File: config.mk
export PLATFORM = asap7
export DESIGN_NAME = fetch_unit
export DESIGN_NICKNAME = d
export VERILOG_FILES = /design/src/rtl/fetch_pkg.sv /design/src/rtl/fetch_fifo.sv /design/src/rtl/fetch_unit.sv
export SDC_FILE = /design/constraint.sdc
export NUM_CORES = 1
export LEC_CHECK = 0
export BUFFER_PORTS_ARGS = -buffer_cell BUFx2_ASAP7_75t_R
export CORE_MARGIN = 2
export CORE_UTILIZATION = 51
export CORNER = BC
export CTS_CLUSTER_DIAMETER = 30
export DETAILED_ROUTE_END_ITERATION = 10
export MAX_ROUTING_LAYER = M5
export PLACE_DENSITY = 0.78
export REMOVE_ABC_BUFFERS = 1
export SYNTH_ARGS = -nofsm -noshare
export SYNTH_HDL_FRONTEND = slang
export SYNTH_SLANG_ARGS = --single-unit
export TNS_END_PERCENT = 100
File: constraint.sdc
# times in ps, capacitances in fF
create_clock -name clk -period 190 [get_ports clk]
set_clock_uncertainty 10 [all_clocks]
set_input_delay 28.5 -clock clk [delete_from_list [all_inputs] [get_ports clk]]
set_output_delay 28.5 -clock clk [all_outputs]
set_load 0.5 [all_outputs]
File: src/rtl/fetch_pkg.sv
// fetch_pkg: shared constants, entry type and helpers for the fetch front end.
//   PC_W_DEF / INST_W_DEF : default PC (word address) and instruction widths.
//   fetch_entry_t         : default {pc, inst} prefetch buffer entry.
//   pc_inc                : PC increment wrapping modulo 2^width.
//   sat_add               : 32-bit saturating add for performance counters.
package fetch_pkg;

  localparam int unsigned PC_W_DEF   = 12;
  localparam int unsigned INST_W_DEF = 32;

  typedef struct packed {
    logic [PC_W_DEF-1:0]   pc;
    logic [INST_W_DEF-1:0] inst;
  } fetch_entry_t;

  // Caller truncates the result back to its own PC width.
  function automatic logic [31:0] pc_inc(input logic [31:0] pc, input int unsigned width);
    logic [31:0] mask;
    mask = (width >= 32) ? 32'hFFFF_FFFF : ((32'd1 << width) - 32'd1);
    return (pc + 32'd1) & mask;
  endfunction

  function automatic logic [31:0] sat_add(input logic [31:0] a, input logic [31:0] b);
    logic [32:0] sum;
    sum = {1'b0, a} + {1'b0, b};
    return sum[32] ? 32'hFFFF_FFFF : sum[31:0];
  endfunction

endpackage

File: src/rtl/fetch_fifo.sv
// fetch_fifo: synchronous FIFO of fetch entries with single-cycle flush.
//   clk, rst     : clock, synchronous active-high reset.
//   push_i/push_data_i : write an entry at the edge.
//   pop_i        : drop the head entry at the edge.
//   flush_i      : empty the FIFO; overrides push and pop in the same cycle.
//   full_o/empty_o/count_o : registered status and occupancy.
//   head_o       : head entry, straight from storage (stable until popped).
module fetch_fifo
  import fetch_pkg::*;
#(
  parameter int unsigned DEPTH   = 4,
  parameter type         entry_t = fetch_entry_t
) (
  input  logic                     clk,
  input  logic                     rst,
  input  logic                     push_i,
  input  entry_t                   push_data_i,
  input  logic                     pop_i,
  input  logic                     flush_i,
  output logic                     full_o,
  output logic                     empty_o,
  output logic [$clog2(DEPTH):0]   count_o,
  output entry_t                   head_o
);

  localparam int unsigned AW = $clog2(DEPTH);

  entry_t        mem_q [DEPTH];
  logic [AW-1:0] wr_ptr_q, wr_ptr_d;
  logic [AW-1:0] rd_ptr_q, rd_ptr_d;
  logic [AW:0]   count_q, count_d;
  logic          push_en, pop_en;

  assign push_en = push_i && !flush_i;
  assign pop_en  = pop_i && !flush_i;

  always_comb begin
    wr_ptr_d = wr_ptr_q;
    rd_ptr_d = rd_ptr_q;
    count_d  = count_q;
    if (flush_i) begin
      wr_ptr_d = '0;
      rd_ptr_d = '0;
      count_d  = '0;
    end else begin
      // DEPTH is a power of two, so the pointers wrap naturally.
      if (push_en) wr_ptr_d = wr_ptr_q + 1'b1;
      if (pop_en)  rd_ptr_d = rd_ptr_q + 1'b1;
      unique case ({push_en, pop_en})
        2'b10:   count_d = count_q + 1'b1;
        2'b01:   count_d = count_q - 1'b1;
        default: count_d = count_q;
      endcase
    end
  end

  always_ff @(posedge clk) begin
    if (rst) begin
      wr_ptr_q <= '0;
      rd_ptr_q <= '0;
      count_q  <= '0;
    end else begin
      wr_ptr_q <= wr_ptr_d;
      rd_ptr_q <= rd_ptr_d;
      count_q  <= count_d;
    end
  end

  always_ff @(posedge clk) begin
    if (push_en) mem_q[wr_ptr_q] <= push_data_i;
  end

  assign full_o  = (count_q == (AW + 1)'(DEPTH));
  assign empty_o = (count_q == '0);
  assign count_o = count_q;
  assign head_o  = mem_q[rd_ptr_q];

  a_no_overflow: assert property (@(posedge clk) disable iff (rst)
    !(push_i && !flush_i && full_o && !pop_i));
  a_no_underflow: assert property (@(posedge clk) disable iff (rst)
    !(pop_i && !flush_i && empty_o));

endmodule

File: src/rtl/fetch_unit.sv
// fetch_unit: instruction-fetch front end.
//   Holds a word PC, issues reads to a 1-cycle-latency synchronous instruction
//   memory, buffers {pc, inst} in a flushable prefetch FIFO and presents the
//   head to EX over valid/ready. A redirect flushes buffered and in-flight work.
// Ports:
//   clk, rst                  : clock, synchronous active-high reset.
//   imem_en/imem_addr         : read strobe and word address (combinational).
//   imem_rdata                : read data, valid the cycle after imem_en.
//   redirect_valid/redirect_pc: PC change request from EX (highest priority).
//   inst_valid/inst_ready     : head handshake; inst_data/inst_pc are the head.
//   fifo_count                : prefetch buffer occupancy.
//   perf_fetched/flushed/stall: saturating counters when FETCH_PERF_EN is
//                               defined, otherwise tied to zero.
module fetch_unit
  import fetch_pkg::*;
#(
  parameter int unsigned PC_W       = PC_W_DEF,
  parameter int unsigned INST_W     = INST_W_DEF,
  parameter int unsigned FIFO_DEPTH = 4,
  parameter int unsigned RESET_PC   = 0
) (
  input  logic                          clk,
  input  logic                          rst,
  output logic                          imem_en,
  output logic [PC_W-1:0]               imem_addr,
  input  logic [INST_W-1:0]             imem_rdata,
  input  logic                          redirect_valid,
  input  logic [PC_W-1:0]               redirect_pc,
  output logic                          inst_valid,
  input  logic                          inst_ready,
  output logic [INST_W-1:0]             inst_data,
  output logic [PC_W-1:0]               inst_pc,
  output logic [$clog2(FIFO_DEPTH):0]   fifo_count,
  output logic [31:0]                   perf_fetched,
  output logic [31:0]                   perf_flushed,
  output logic [31:0]                   perf_stall
);

  localparam int unsigned CW = $clog2(FIFO_DEPTH) + 1;

  typedef struct packed {
    logic [PC_W-1:0]   pc;
    logic [INST_W-1:0] inst;
  } entry_t;

  logic [PC_W-1:0] pc_q, pc_d;
  logic            inflight_q, inflight_d;
  logic [PC_W-1:0] inflight_pc_q, inflight_pc_d;

  logic            issue, push, pop;
  logic [CW:0]     occupancy;
  logic            fifo_full, fifo_empty;
  logic [CW-1:0]   fifo_cnt;
  entry_t          push_entry, head;

  always_comb begin
    // Credit counts the in-flight read so its return always has a slot;
    // a same-cycle pop is deliberately not credited.
    occupancy = (CW + 1)'(fifo_cnt) + (CW + 1)'(inflight_q);
    issue     = !rst && !redirect_valid && (occupancy < (CW + 1)'(FIFO_DEPTH));
    push      = inflight_q && !redirect_valid;
    pop       = !fifo_empty && inst_ready && !redirect_valid;

    push_entry.pc   = inflight_pc_q;
    push_entry.inst = imem_rdata;

    pc_d          = pc_q;
    inflight_pc_d = inflight_pc_q;
    inflight_d    = issue;
    if (redirect_valid) begin
      pc_d = redirect_pc;
    end else if (issue) begin
      pc_d          = PC_W'(pc_inc(32'(pc_q), PC_W));
      inflight_pc_d = pc_q;
    end
  end

  always_ff @(posedge clk) begin
    if (rst) begin
      pc_q          <= PC_W'(RESET_PC);
      inflight_q    <= 1'b0;
      inflight_pc_q <= '0;
    end else begin
      pc_q          <= pc_d;
      inflight_q    <= inflight_d;
      inflight_pc_q <= inflight_pc_d;
    end
  end

  fetch_fifo #(
    .DEPTH   (FIFO_DEPTH),
    .entry_t (entry_t)
  ) u_fifo (
    .clk         (clk),
    .rst         (rst),
    .push_i      (push),
    .push_data_i (push_entry),
    .pop_i       (pop),
    .flush_i     (redirect_valid),
    .full_o      (fifo_full),
    .empty_o     (fifo_empty),
    .count_o     (fifo_cnt),
    .head_o      (head)
  );

  assign imem_en    = issue;
  assign imem_addr  = pc_q;
  assign inst_valid = !fifo_empty;
  assign inst_data  = head.inst;
  assign inst_pc    = head.pc;
  assign fifo_count = fifo_cnt;

  // Credit invariant: a full buffer never has a read outstanding.
  a_credit: assert property (@(posedge clk) disable iff (rst) !(fifo_full && inflight_q));

`ifdef FETCH_PERF_EN
  logic [31:0] perf_fetched_q, perf_fetched_d;
  logic [31:0] perf_flushed_q, perf_flushed_d;
  logic [31:0] perf_stall_q, perf_stall_d;

  always_comb begin
    perf_fetched_d = perf_fetched_q;
    perf_flushed_d = perf_flushed_q;
    perf_stall_d   = perf_stall_q;
    if (push) perf_fetched_d = sat_add(perf_fetched_q, 32'd1);
    if (redirect_valid) begin
      perf_flushed_d = sat_add(perf_flushed_q, 32'(fifo_cnt) + 32'(inflight_q));
    end
    if (inst_valid && !inst_ready) perf_stall_d = sat_add(perf_stall_q, 32'd1);
  end

  always_ff @(posedge clk) begin
    if (rst) begin
      perf_fetched_q <= '0;
      perf_flushed_q <= '0;
      perf_stall_q   <= '0;
    end else begin
      perf_fetched_q <= perf_fetched_d;
      perf_flushed_q <= perf_flushed_d;
      perf_stall_q   <= perf_stall_d;
    end
  end

  assign perf_fetched = perf_fetched_q;
  assign perf_flushed = perf_flushed_q;
  assign perf_stall   = perf_stall_q;
`else
  assign perf_fetched = 32'd0;
  assign perf_flushed = 32'd0;
  assign perf_stall   = 32'd0;
`endif

endmodule

# --- Word level (Yosys, flattened, before mapping) ---
# Memory sizes are Yosys's and may differ from the RTL's. A register that Yosys moved wholly into a read port is not among the register bits.
# Index checks and enable logic that the tools add are counted.
word_totals:
  reg_bits: 32
  latch_bits: 0
  ram_bits: 176
  rom_bits: 0
  output_inout_bits: 157
  mem_count: 1
classes:
  addsub: 6
  mul: 0
  div: 0
  n_lt_le_gt_ge: 1
  eq_ne: 2
  n_shift: 0
  muxes: 7
  bitwise: 1
  n_reduce_logical: 15
mem_list:
  columns: ["name", "words", "width", "rd", "rd_ports_with_merged_regs", "wr", "line_no", "source"]
  rows:
  - ["u_fifo.mem_q", 4, 44, 1, 1, 1, "fetch_fifo.sv:28", "entry_t mem_q [DEPTH];"]
op_table:
  columns: ["op", "count"]
  rows:
  - ["12-bit two-way mux", 2]
  - ["12-bit by 1-bit adder with 12-bit output (second input constant)", 1]
  - ["1-bit logical AND", 7]
  - ["3-bit case mux with 2 select lines", 1]
  - ["2-bit by 1-bit adder with 2-bit output (second input constant)", 2]
  - ["3-bit by 1-bit adder with 4-bit output", 1]
  - ["4-bit by 3-bit less-than comparator with 1-bit output (second input constant)", 1]
  - ["2-bit two-way mux", 2]
  - ["2-bit nonzero test", 2]
  - ["3-bit by 1-bit adder with 3-bit output (second input constant)", 1]
  - ["1-bit zero test", 3]
  - ["3-bit zero test", 1]
  - ["3-bit by 1-bit subtractor with 3-bit output (second input constant)", 1]
  - ["2-bit by 1-bit equality test with 1-bit output (second input constant)", 1]
  - ["2-bit equality test (second input constant)", 1]
  - ["1-bit two-way mux", 2]
  - ["2-bit AND reduction", 1]
  - ["2-bit OR reduction", 1]
  - ["1-bit NOT", 1]

# --- Logic depth before layout (Yosys ltp) ---
# Gate-level depths: netlist of the first run.
depth:
  word_depth: 7
  mapped_depth: 8
  depth_no_buf: 6

# --- By module ---
# From an unflattened synthesis of the first run, not the netlist that was laid out.
unflattened:
  hier_cells: 1214
  hier_area_um2: 150.743
by_module_without_submodules:
  columns: ["mod", "n_inst", "cells_each", "area_each_um2", "seq_area_each_um2"]
  rows:
  - ["fetch_fifo", 1, 958, 123.347, 53.946]
  - ["fetch_unit", 1, 256, 27.396, 7.290]

# --- Worst setup path after synthesis of the first run ---
# No wires, ideal clock.
synth_path:
  path_kind: "register to register"
  startpoint: "reg pc_q[1] (netlist: imem_addr[1])"
  endpoint: "reg pc_q[11] (netlist: imem_addr[11])"
  arrival_ps: 176.6
  required_time_ps: 173.1
  setup_slack_ps: -3.5
  stages_incl_launch_ff: 7
  n_path_buf: 1
  path_cell_list: "DFFHQNx1 BUFx6f OR5x1 OR3x1 OR3x1 AO32x1 OA21x2"
synth_between:
  elab_chain_cells: 3
synth_lines:
  columns: ["element", "line_no", "source"]
  rows:
  - ["start: declaration", "fetch_unit.sv:46", "logic [PC_W-1:0] pc_q, pc_d;"]
  - ["start signal: assignment", "fetch_unit.sv:80", "pc_q <= PC_W'(RESET_PC);"]
  - ["start signal: assignment", "fetch_unit.sv:84", "pc_q <= pc_d;"]
  - ["12-bit by 1-bit adder with 12-bit output", "fetch_pkg.sv:20", "return (pc + 32'd1) & mask;"]
  - ["12-bit two-way mux", "fetch_unit.sv:72", "end else if (issue) begin"]
  - ["12-bit two-way mux", "fetch_unit.sv:70", "if (redirect_valid) begin"]
# Every way passes these cells. The select of a mux whose other input is x is not followed.
# A chain may end at the register's enable or synchronous reset.

==> results of run 1 <==
[per-stage QoR]
| stage | power [mW] | setup TNS (ps) | setup WS, ps | hold slack (ps) | cells |
|---|---|---|---|---|---|
| after floorplan | 2.65 | -28997 | -364 | 13.2 | 1116 |
| after global placement | 2.85 | -13.5 | -2.65 | 27.2 | 1414 |
| after detailed placement | 2.86 | -12.7 | -2.28 | 27.6 | 1414 |
| after CTS | 4.26 | -3318 | -76.7 | 0.00153 | 1628 |
| after global routing | 4.40 | -3764 | -85.5 | 0.0141 | 1650 |
| final | 4.29 | -3275 | -77.7 | 1.98 | 1650 |
[synth_stat cells (all sizes together), types with 6 or more instances]
master	n	area [sq um]
INV	116	5.12
AOI21	36	4.20
NOR2	116	10.3
OR3	9	0.846
OA211	53	6.18
OR2	6	0.525
OA21	40	4.08
BUF	174	13.2
NAND2	88	7.76
DFFHQN	210	61.2
AO32	8	0.933
AO21	224	19.6
AND2	93	8.14
[registers in the layout, indices dropped and copies added, names as in the netlist, named ones only]
signal           count
u_fifo.mem_q       176
imem_addr           12
inflight_pc_q       12
u_fifo.count_o       3
u_fifo.rd_ptr_q      2
u_fifo.wr_ptr_q      2
inflight_q           1
[per-layer routing]
metal	track usage, %	vias to the layer above	part of all wire [%]
M7	-	-	0
M6	-	0	0
M5	2.45	0	4.5
M4	2.96	139	12
M3	17.3	638	48
M2	18.7	5678	36
M1	-	4309	-
[where the power goes]
group          switching (mW)  internal (mW)  total (mW)  leakage (nW)
sequential              0.128           1.96        2.09          31.4
clock                   0.593          0.753        1.35          4.93
combinational           0.333          0.518       0.852          84.4
[worst max-delay path, cell delays in order (launching register included)]
cell	delay, ps
DFFHQNx3	51
BUFx12f	19
BUFx12f	18
NAND2x1	6
OA211x2	25
AO21x1	18
BUFx3	14
[cells by family (layout without fill, tap and decap cells)]
family          Yosys count  count (layout)
flops                   210             210
buf+inv                 290             527
other cells               1              96
xor+xnor                  6               6
compound gates          362             362
simple gates            326             327
[how the worst max path moves through the flow]
stage	start	cells past startpoint	slack (ps)	endpoint
after floorplan	flip-flop	2	-364	inst_data[0]
after global placement	flip-flop	6	-3	inst_data[17]
after detailed placement	flip-flop	6	-2	inst_data[25]
after CTS	flip-flop	6	-77	inst_pc[0]
after global routing	flip-flop	6	-85	inst_data[3]
final	flip-flop	6	-78	inst_pc[3]
[cell usage in the layout (no fill, tap or decap), types with 3 or more instances in the layout]
cell type and instances:
AND2x2 90, AND2x4 3, AND3x1 3, AO21x1 224, AO32x1 8, AOI21x1 36, BUFx12f 14, BUFx2 251
BUFx3 82, BUFx4 7, BUFx4f 10, BUFx6f 23, BUFx8 22, DFFHQNx1 208, INVx1 106, INVx2 7
INVx3 3, NAND2x1 85, NAND2x2 4, NOR2x1 111, NOR2x2 5, OA211x2 53, OA21x2 40, OR2x2 6
OR3x1 6, OR4x1 3, TIELOx1 96, XNOR2x2 3, XOR2x2 3
[layout make-up]
cell class / count / area share, %
multi-input combinational: 695 / 36.9
sequential: 210 / 34.2
timing repair buffer: 367 / 18.2
clock buffer: 43 / 3.32
inverter: 116 / 2.94
tie: 96 / 2.35
tap: 122 / 1.99
clock inverter: 1 / 0.0570
[what timing repair did]
item | in CTS | in global routing
gates resized for setup | 28 | 59
setup endpoints to repair | 57 | 137
hold endpoints to repair | 155 | 8
hold buffers | 158 | 6
pin swaps | 3 | 12
setup buffers | 14 | 13
cloned | 0 | 6
==> out/results.ini, run 1 <==
[synth]
yosys.area_share.adder_pct = 0
syn_area_sq_um = 145
ys_seq_area_share_pct = 42.2
synth.avg_cell_area_sq_um = 0.121
yosysWarnings = 1
synthFlopType = DFFHQNx1
synth-seq-cells = 210
synth_xor_area_share_pct = 0.664
synthArstFlopShare_pct = 0
synth_cell_type_count = 34
synth-simple-area-share_pct = 20.2
syn_inst = 1195
synth_comb_area_leader = compound AO/OA/AOI/OAI gates
synth_compound_area_share_pct = 24.2

[timing]
rsz0062_at_grt = true
finalSetupViolCount = 53
slew_headroom_pct = 70.0
tightestPinTransition_ps = 96.0
fin_crit_ps = 268
hold_viol_final = 0
fin_crit_sh_pct = 141
max_freq_ghz = 3.74
worst_slack_ps = -77.7
slew_viol_final = 0

[routing]
dr_wl_m4_microns = 379
viasPerCell = 6.52
drt-m2-wl_microns = 1180
drc = 0
wl_per_cell_microns = 1.98
m3WireLength_microns = 1560
routed_wl_microns = 3260
dr.pass1.iters = 4
vias = 10800
ant_nets = 0
initialDrtViolationCount = 133

[setup_path]
r2r_start = inflight_q
reg2reg_to = u_fifo.mem_q[1][25]
reg2reg_depth = 6
cp-start-kind = flip-flop
arrival_ps = 229
ff2ff_setup_slack_ps = -3
cp_max_fo = 11
required_ps = 152
path_class = flip-flop to primary output
end_kind = primary output

[cells_and_area]
nets = 1559
final_core_utilization_pct = 64.7
seqCellArea_sq_um = 61.3
drive_gt1_share_pct = 41.7
fill_cells = 1353
design_area_sq_um = 179
syn_to_final_growth_pct = 23.5
antennaDiodeCount = 0
multiInputGateArea_sq_um = 66.1

[worst_hold_path]
min-delay-start = imem_rdata[22]
holdCritPathClass = input port to flip-flop
min_path_cells = 5
holdPathEnd = u_fifo.mem_q[2][22]

[outcome]
status = finished with violations
violations = setup timing

[global_routing]
grt_pass1_vias = 10300
grt_use_total_pct = 11.1
grt_pass1_wl_microns = 4940
overflow = 0
grt_max_degree = 45

[placement]
portBuffers = 108
place.gp.congestion = 0.576
place_area_sq_um = 155
hpwl_microns = 2130

[clocking]
cts_buffer_depth = 3
clockRootBuffer = BUFx4
cts.clk_slew.worst_paths_ps = 13
cts_tree = built
htreeDepth = 1
clock_latency_ps = 69
clkSinkCount = 210
numCtsBuffers = 25

[power_and_ir_drop]
powerDensity_mw_per_mm2 = 23900
ir_drop_v = 0.00825
leakagePower_nw = 121

[floorplanning]
die-area_sq_um = 435
dieHeight_microns = 20.9
rows = 61
core-area_sq_um = 277
num_io_pins = 205
die-width_microns = 20.9
initial_core_util_pct = 52.4

[job]
cap_violations = 0

Power figures use the tool's default switching activity.
==> inputs of run 2 (changes only) <==
--- a/config.mk
+++ b/config.mk
@@ -5,6 +5,7 @@
 export SDC_FILE = /design/constraint.sdc
 export NUM_CORES = 1
 export LEC_CHECK = 0
+export ABC_AREA = 1
 export BUFFER_PORTS_ARGS = -buffer_cell BUFx2_ASAP7_75t_R
 export CORE_MARGIN = 2
 export CORE_UTILIZATION = 51
==> run 2 against run 1 <==
Effect of this change:
- the run still ends with setup timing unresolved
- flip-flop and latch count stayed put
- highest routed layer unchanged
- global-route usage barely moved
- clock power is 4% higher
- critical endpoint is now inst_pc[0]
==> out/results.ini, run 2 <==
[setup_path]
required_ps = 152  ; about the same
end_kind = primary output
slowest_stage = DFFHQNx2
arrival_ps = 220  ; -9 ps
cpPeakStageDelay_ps = 47  ; -4 ps
crit_path_frequent_cell = AO21x1
path_buf_inv = 3  ; unchanged
crit_path_cell_trace = BUFx6f > BUFx12f > AO21x1 > AO21x1 > NAND2x1 > BUFx3
cp_max_fo = 17  ; +6
path_class = flip-flop to primary output
crit_family = buffers and inverters
cp-start-kind = flip-flop

[floorplanning]
num_io_pins = 205  ; unchanged
core-area_sq_um = 284  ; +2.6%
die-area_sq_um = 442  ; +1.6%
die-width_microns = 21.0  ; +0.82%
rows = 62  ; +1.6%
initial_core_util_pct = 52.1  ; -0.30 points
dieHeight_microns = 21.0  ; +0.82%

[timing]
max_freq_ghz = 3.86  ; +3.5%
hold_slack_ps = 2.01  ; +0.0280 ps
worst_slack_ps = -68.8  ; +8.94 ps
fin_setup_tns_ps = -2978  ; +297 ps
fin_crit_ps = 259  ; -8.94 ps
tightestPinTransition_ps = 71.1  ; -24.9 ps
slew_headroom_pct = 77.8  ; +7.8 points
fin_crit_sh_pct = 136  ; -4.7 points
finalSetupViolCount = 64  ; +21%
rsz0062_at_grt = true
hold_viol_final = 0  ; unchanged
slew_viol_final = 0  ; unchanged

[cells_and_area]
drive_gt1_share_pct = 40.5  ; -1.2 points
fill_cells = 1396  ; +3.2%
final_core_utilization_pct = 63.8  ; -0.87 points
syn_to_final_growth_pct = 22.5
antennaDiodeCount = 0  ; unchanged
largest_register = u_fifo.mem_q
final_common_cell = BUFx2
nets = 1560  ; +0.064%
final_cell_mix = BUFx2 (257), AO21x1 (239), DFFHQNx1 (202)
largest_reg_flops = 176  ; unchanged

[global_routing]
grt_pass1_vias = 10200  ; -0.77%
grt_max_degree = 39  ; -13%
overflow = 0  ; unchanged
grt_pass1_wl_microns = 5020  ; +1.5%
grt_use_total_pct = 11.1  ; -0.015 points

[clocking]
clock_latency_ps = 72  ; +3 ps
clockRootBuffer = BUFx4
cts_tree = built
cts_buffer_depth = 3  ; unchanged
cts.clk_slew.worst_paths_ps = 12  ; about the same
htreeDepth = 1  ; unchanged
clkSinkCount = 210  ; unchanged
numCtsBuffers = 25  ; unchanged

[power_and_ir_drop]
leakagePower_nw = 120  ; -0.34%
design_power_total_mw = 4.19  ; -2.2%
ir_drop_v = 0.00869  ; +5.3%
powerDensity_mw_per_mm2 = 23100  ; -3.4%

[routing]
dr.pass1.iters = 4  ; unchanged
viasPerCell = 6.44  ; -1.2%
routed_wl_microns = 3240  ; -0.58%
vias = 10700  ; -0.97%
ant_nets = 0  ; unchanged
dr_wl_m4_microns = 335  ; -12%
initialDrtViolationCount = 206  ; +55%
drt-m2-wl_microns = 1210  ; +2.9%
drc = 0  ; unchanged
m3WireLength_microns = 1520  ; -2.3%
wl_per_cell_microns = 1.96  ; -0.82%

[synth]
synth.avg_cell_area_sq_um = 0.126  ; +3.8%
ys_seq_area_share_pct = 41.4  ; -0.84 points
synthArstFlopShare_pct = 0  ; unchanged
yosys-top-cells-area = DFFHQNx1 (41%), AO21x1 (14%), NAND2x1 (11%)
synth.largest_area_cell = DFFHQNx1
synth_common_cells = AO21x1 (239), DFFHQNx1 (210), NAND2x1 (190)
syn_inst = 1175  ; -1.7%
synthDominantCellAreaShare_pct = 41.4  ; -0.84 points
synth_cell_type_count = 32  ; -5.9%
synth_most_common_cell = AO21x1
synthFlopType = DFFHQNx1
synth-seq-cells = 210  ; unchanged
yosysWarnings = 1  ; unchanged
syn_area_sq_um = 148  ; +2.0%

[placement]
place.gp.congestion = 0.591  ; +2.7%
hpwl_microns = 2110  ; -1.3%
portBuffers = 108  ; unchanged

[worst_hold_path]
holdCritPathClass = input port to flip-flop

[outcome]
status = finished with violations
violations = setup timing

[job]
cap_violations = 0  ; unchanged

-- run 2: cell families (layout without fill, tap and decap cells) --
kind of cell,Yosys count,in the layout,synth area share (%)
flops,210,210,41.4
buf+inv,255,515,13.2
compound gates,415,415,27.0
other cells,1,96,0.0296
xor+xnor,6,6,0.661
simple gates,288,288,17.7
-- run 2: final cells by class --
cell class,instances,area (sq um),share of cell area (%)
Sequential cell,210,61.4,33.9
Clock buffer,43,6.12,3.38
Tie cell,96,4.20,2.32
Clock inverter,2,0.146,0.0805
Tap cell,124,3.62,2.00
Inverter,79,3.94,2.17
Timing Repair inverter,1,0.0583,0.0322
Multi-Input combinational cell,709,67.3,37.1
Timing Repair Buffer,390,34.5,19.1
-- run 2: per-stage QoR --
stage | setup slack, ps | instance area, sq um | std cells
global route | -77.7 | 181 | 1654
floorplan | -348 | 136 | 1094
global placement | 4.28 | 155 | 1387
finish | -68.8 | 181 | 1654
CTS | -68.2 | 178 | 1630
detailed placement | 1.35 | 155 | 1387
-- run 2: timing repair --
| action | CTS | global route |
|---|---|---|
| pin swaps | 4 | 10 |
| setup buffers | 28 | 22 |
| cloned | 0 | 3 |
| hold buffers | 170 | 6 |
| endpoints found under the setup margin | 58 | 156 |
| gates resized for setup | 54 | 44 |
| hold endpoints to repair | 152 | 12 |
-- run 2: path summary, 6_finish.rpt --
kind,startpoint,end,slack (ps),depth (start not counted)
worst min-delay path,imem_rdata[31],u_fifo.mem_q[1][31],2,5
worst max-delay path,flip-flop,inst_pc[0],-69,6
worst min register to register,u_fifo.mem_q[3][26],u_fifo.mem_q[3][26],35,2
worst max register to register,u_fifo.count_o[1],imem_addr[3],-3,9
-- run 2: per-layer routing --
metal | track usage (%) | share of wire (%)
M4 | 2.89 | 10
M5 | 2.48 | 5.4
M7 | - | 0
M6 | - | 0
M2 | 18.7 | 37
M3 | 17.3 | 47
-- run 2: worst register-to-register path, stage delays in order, from the launching register on --
cell and delay [ps]:
DFFHQNx2 44, BUFx6f 17, BUFx6f 13, BUFx3 13, NOR3x1 9, OAI21x1 17
INVx2 22, BUFx3 18, NAND2x1 8, AOI21x1 9
-- run 2: power by group --
part	switching [mW]	internal [mW]
clock network	0.602	0.795
registers	0.120	1.88
logic	0.305	0.493
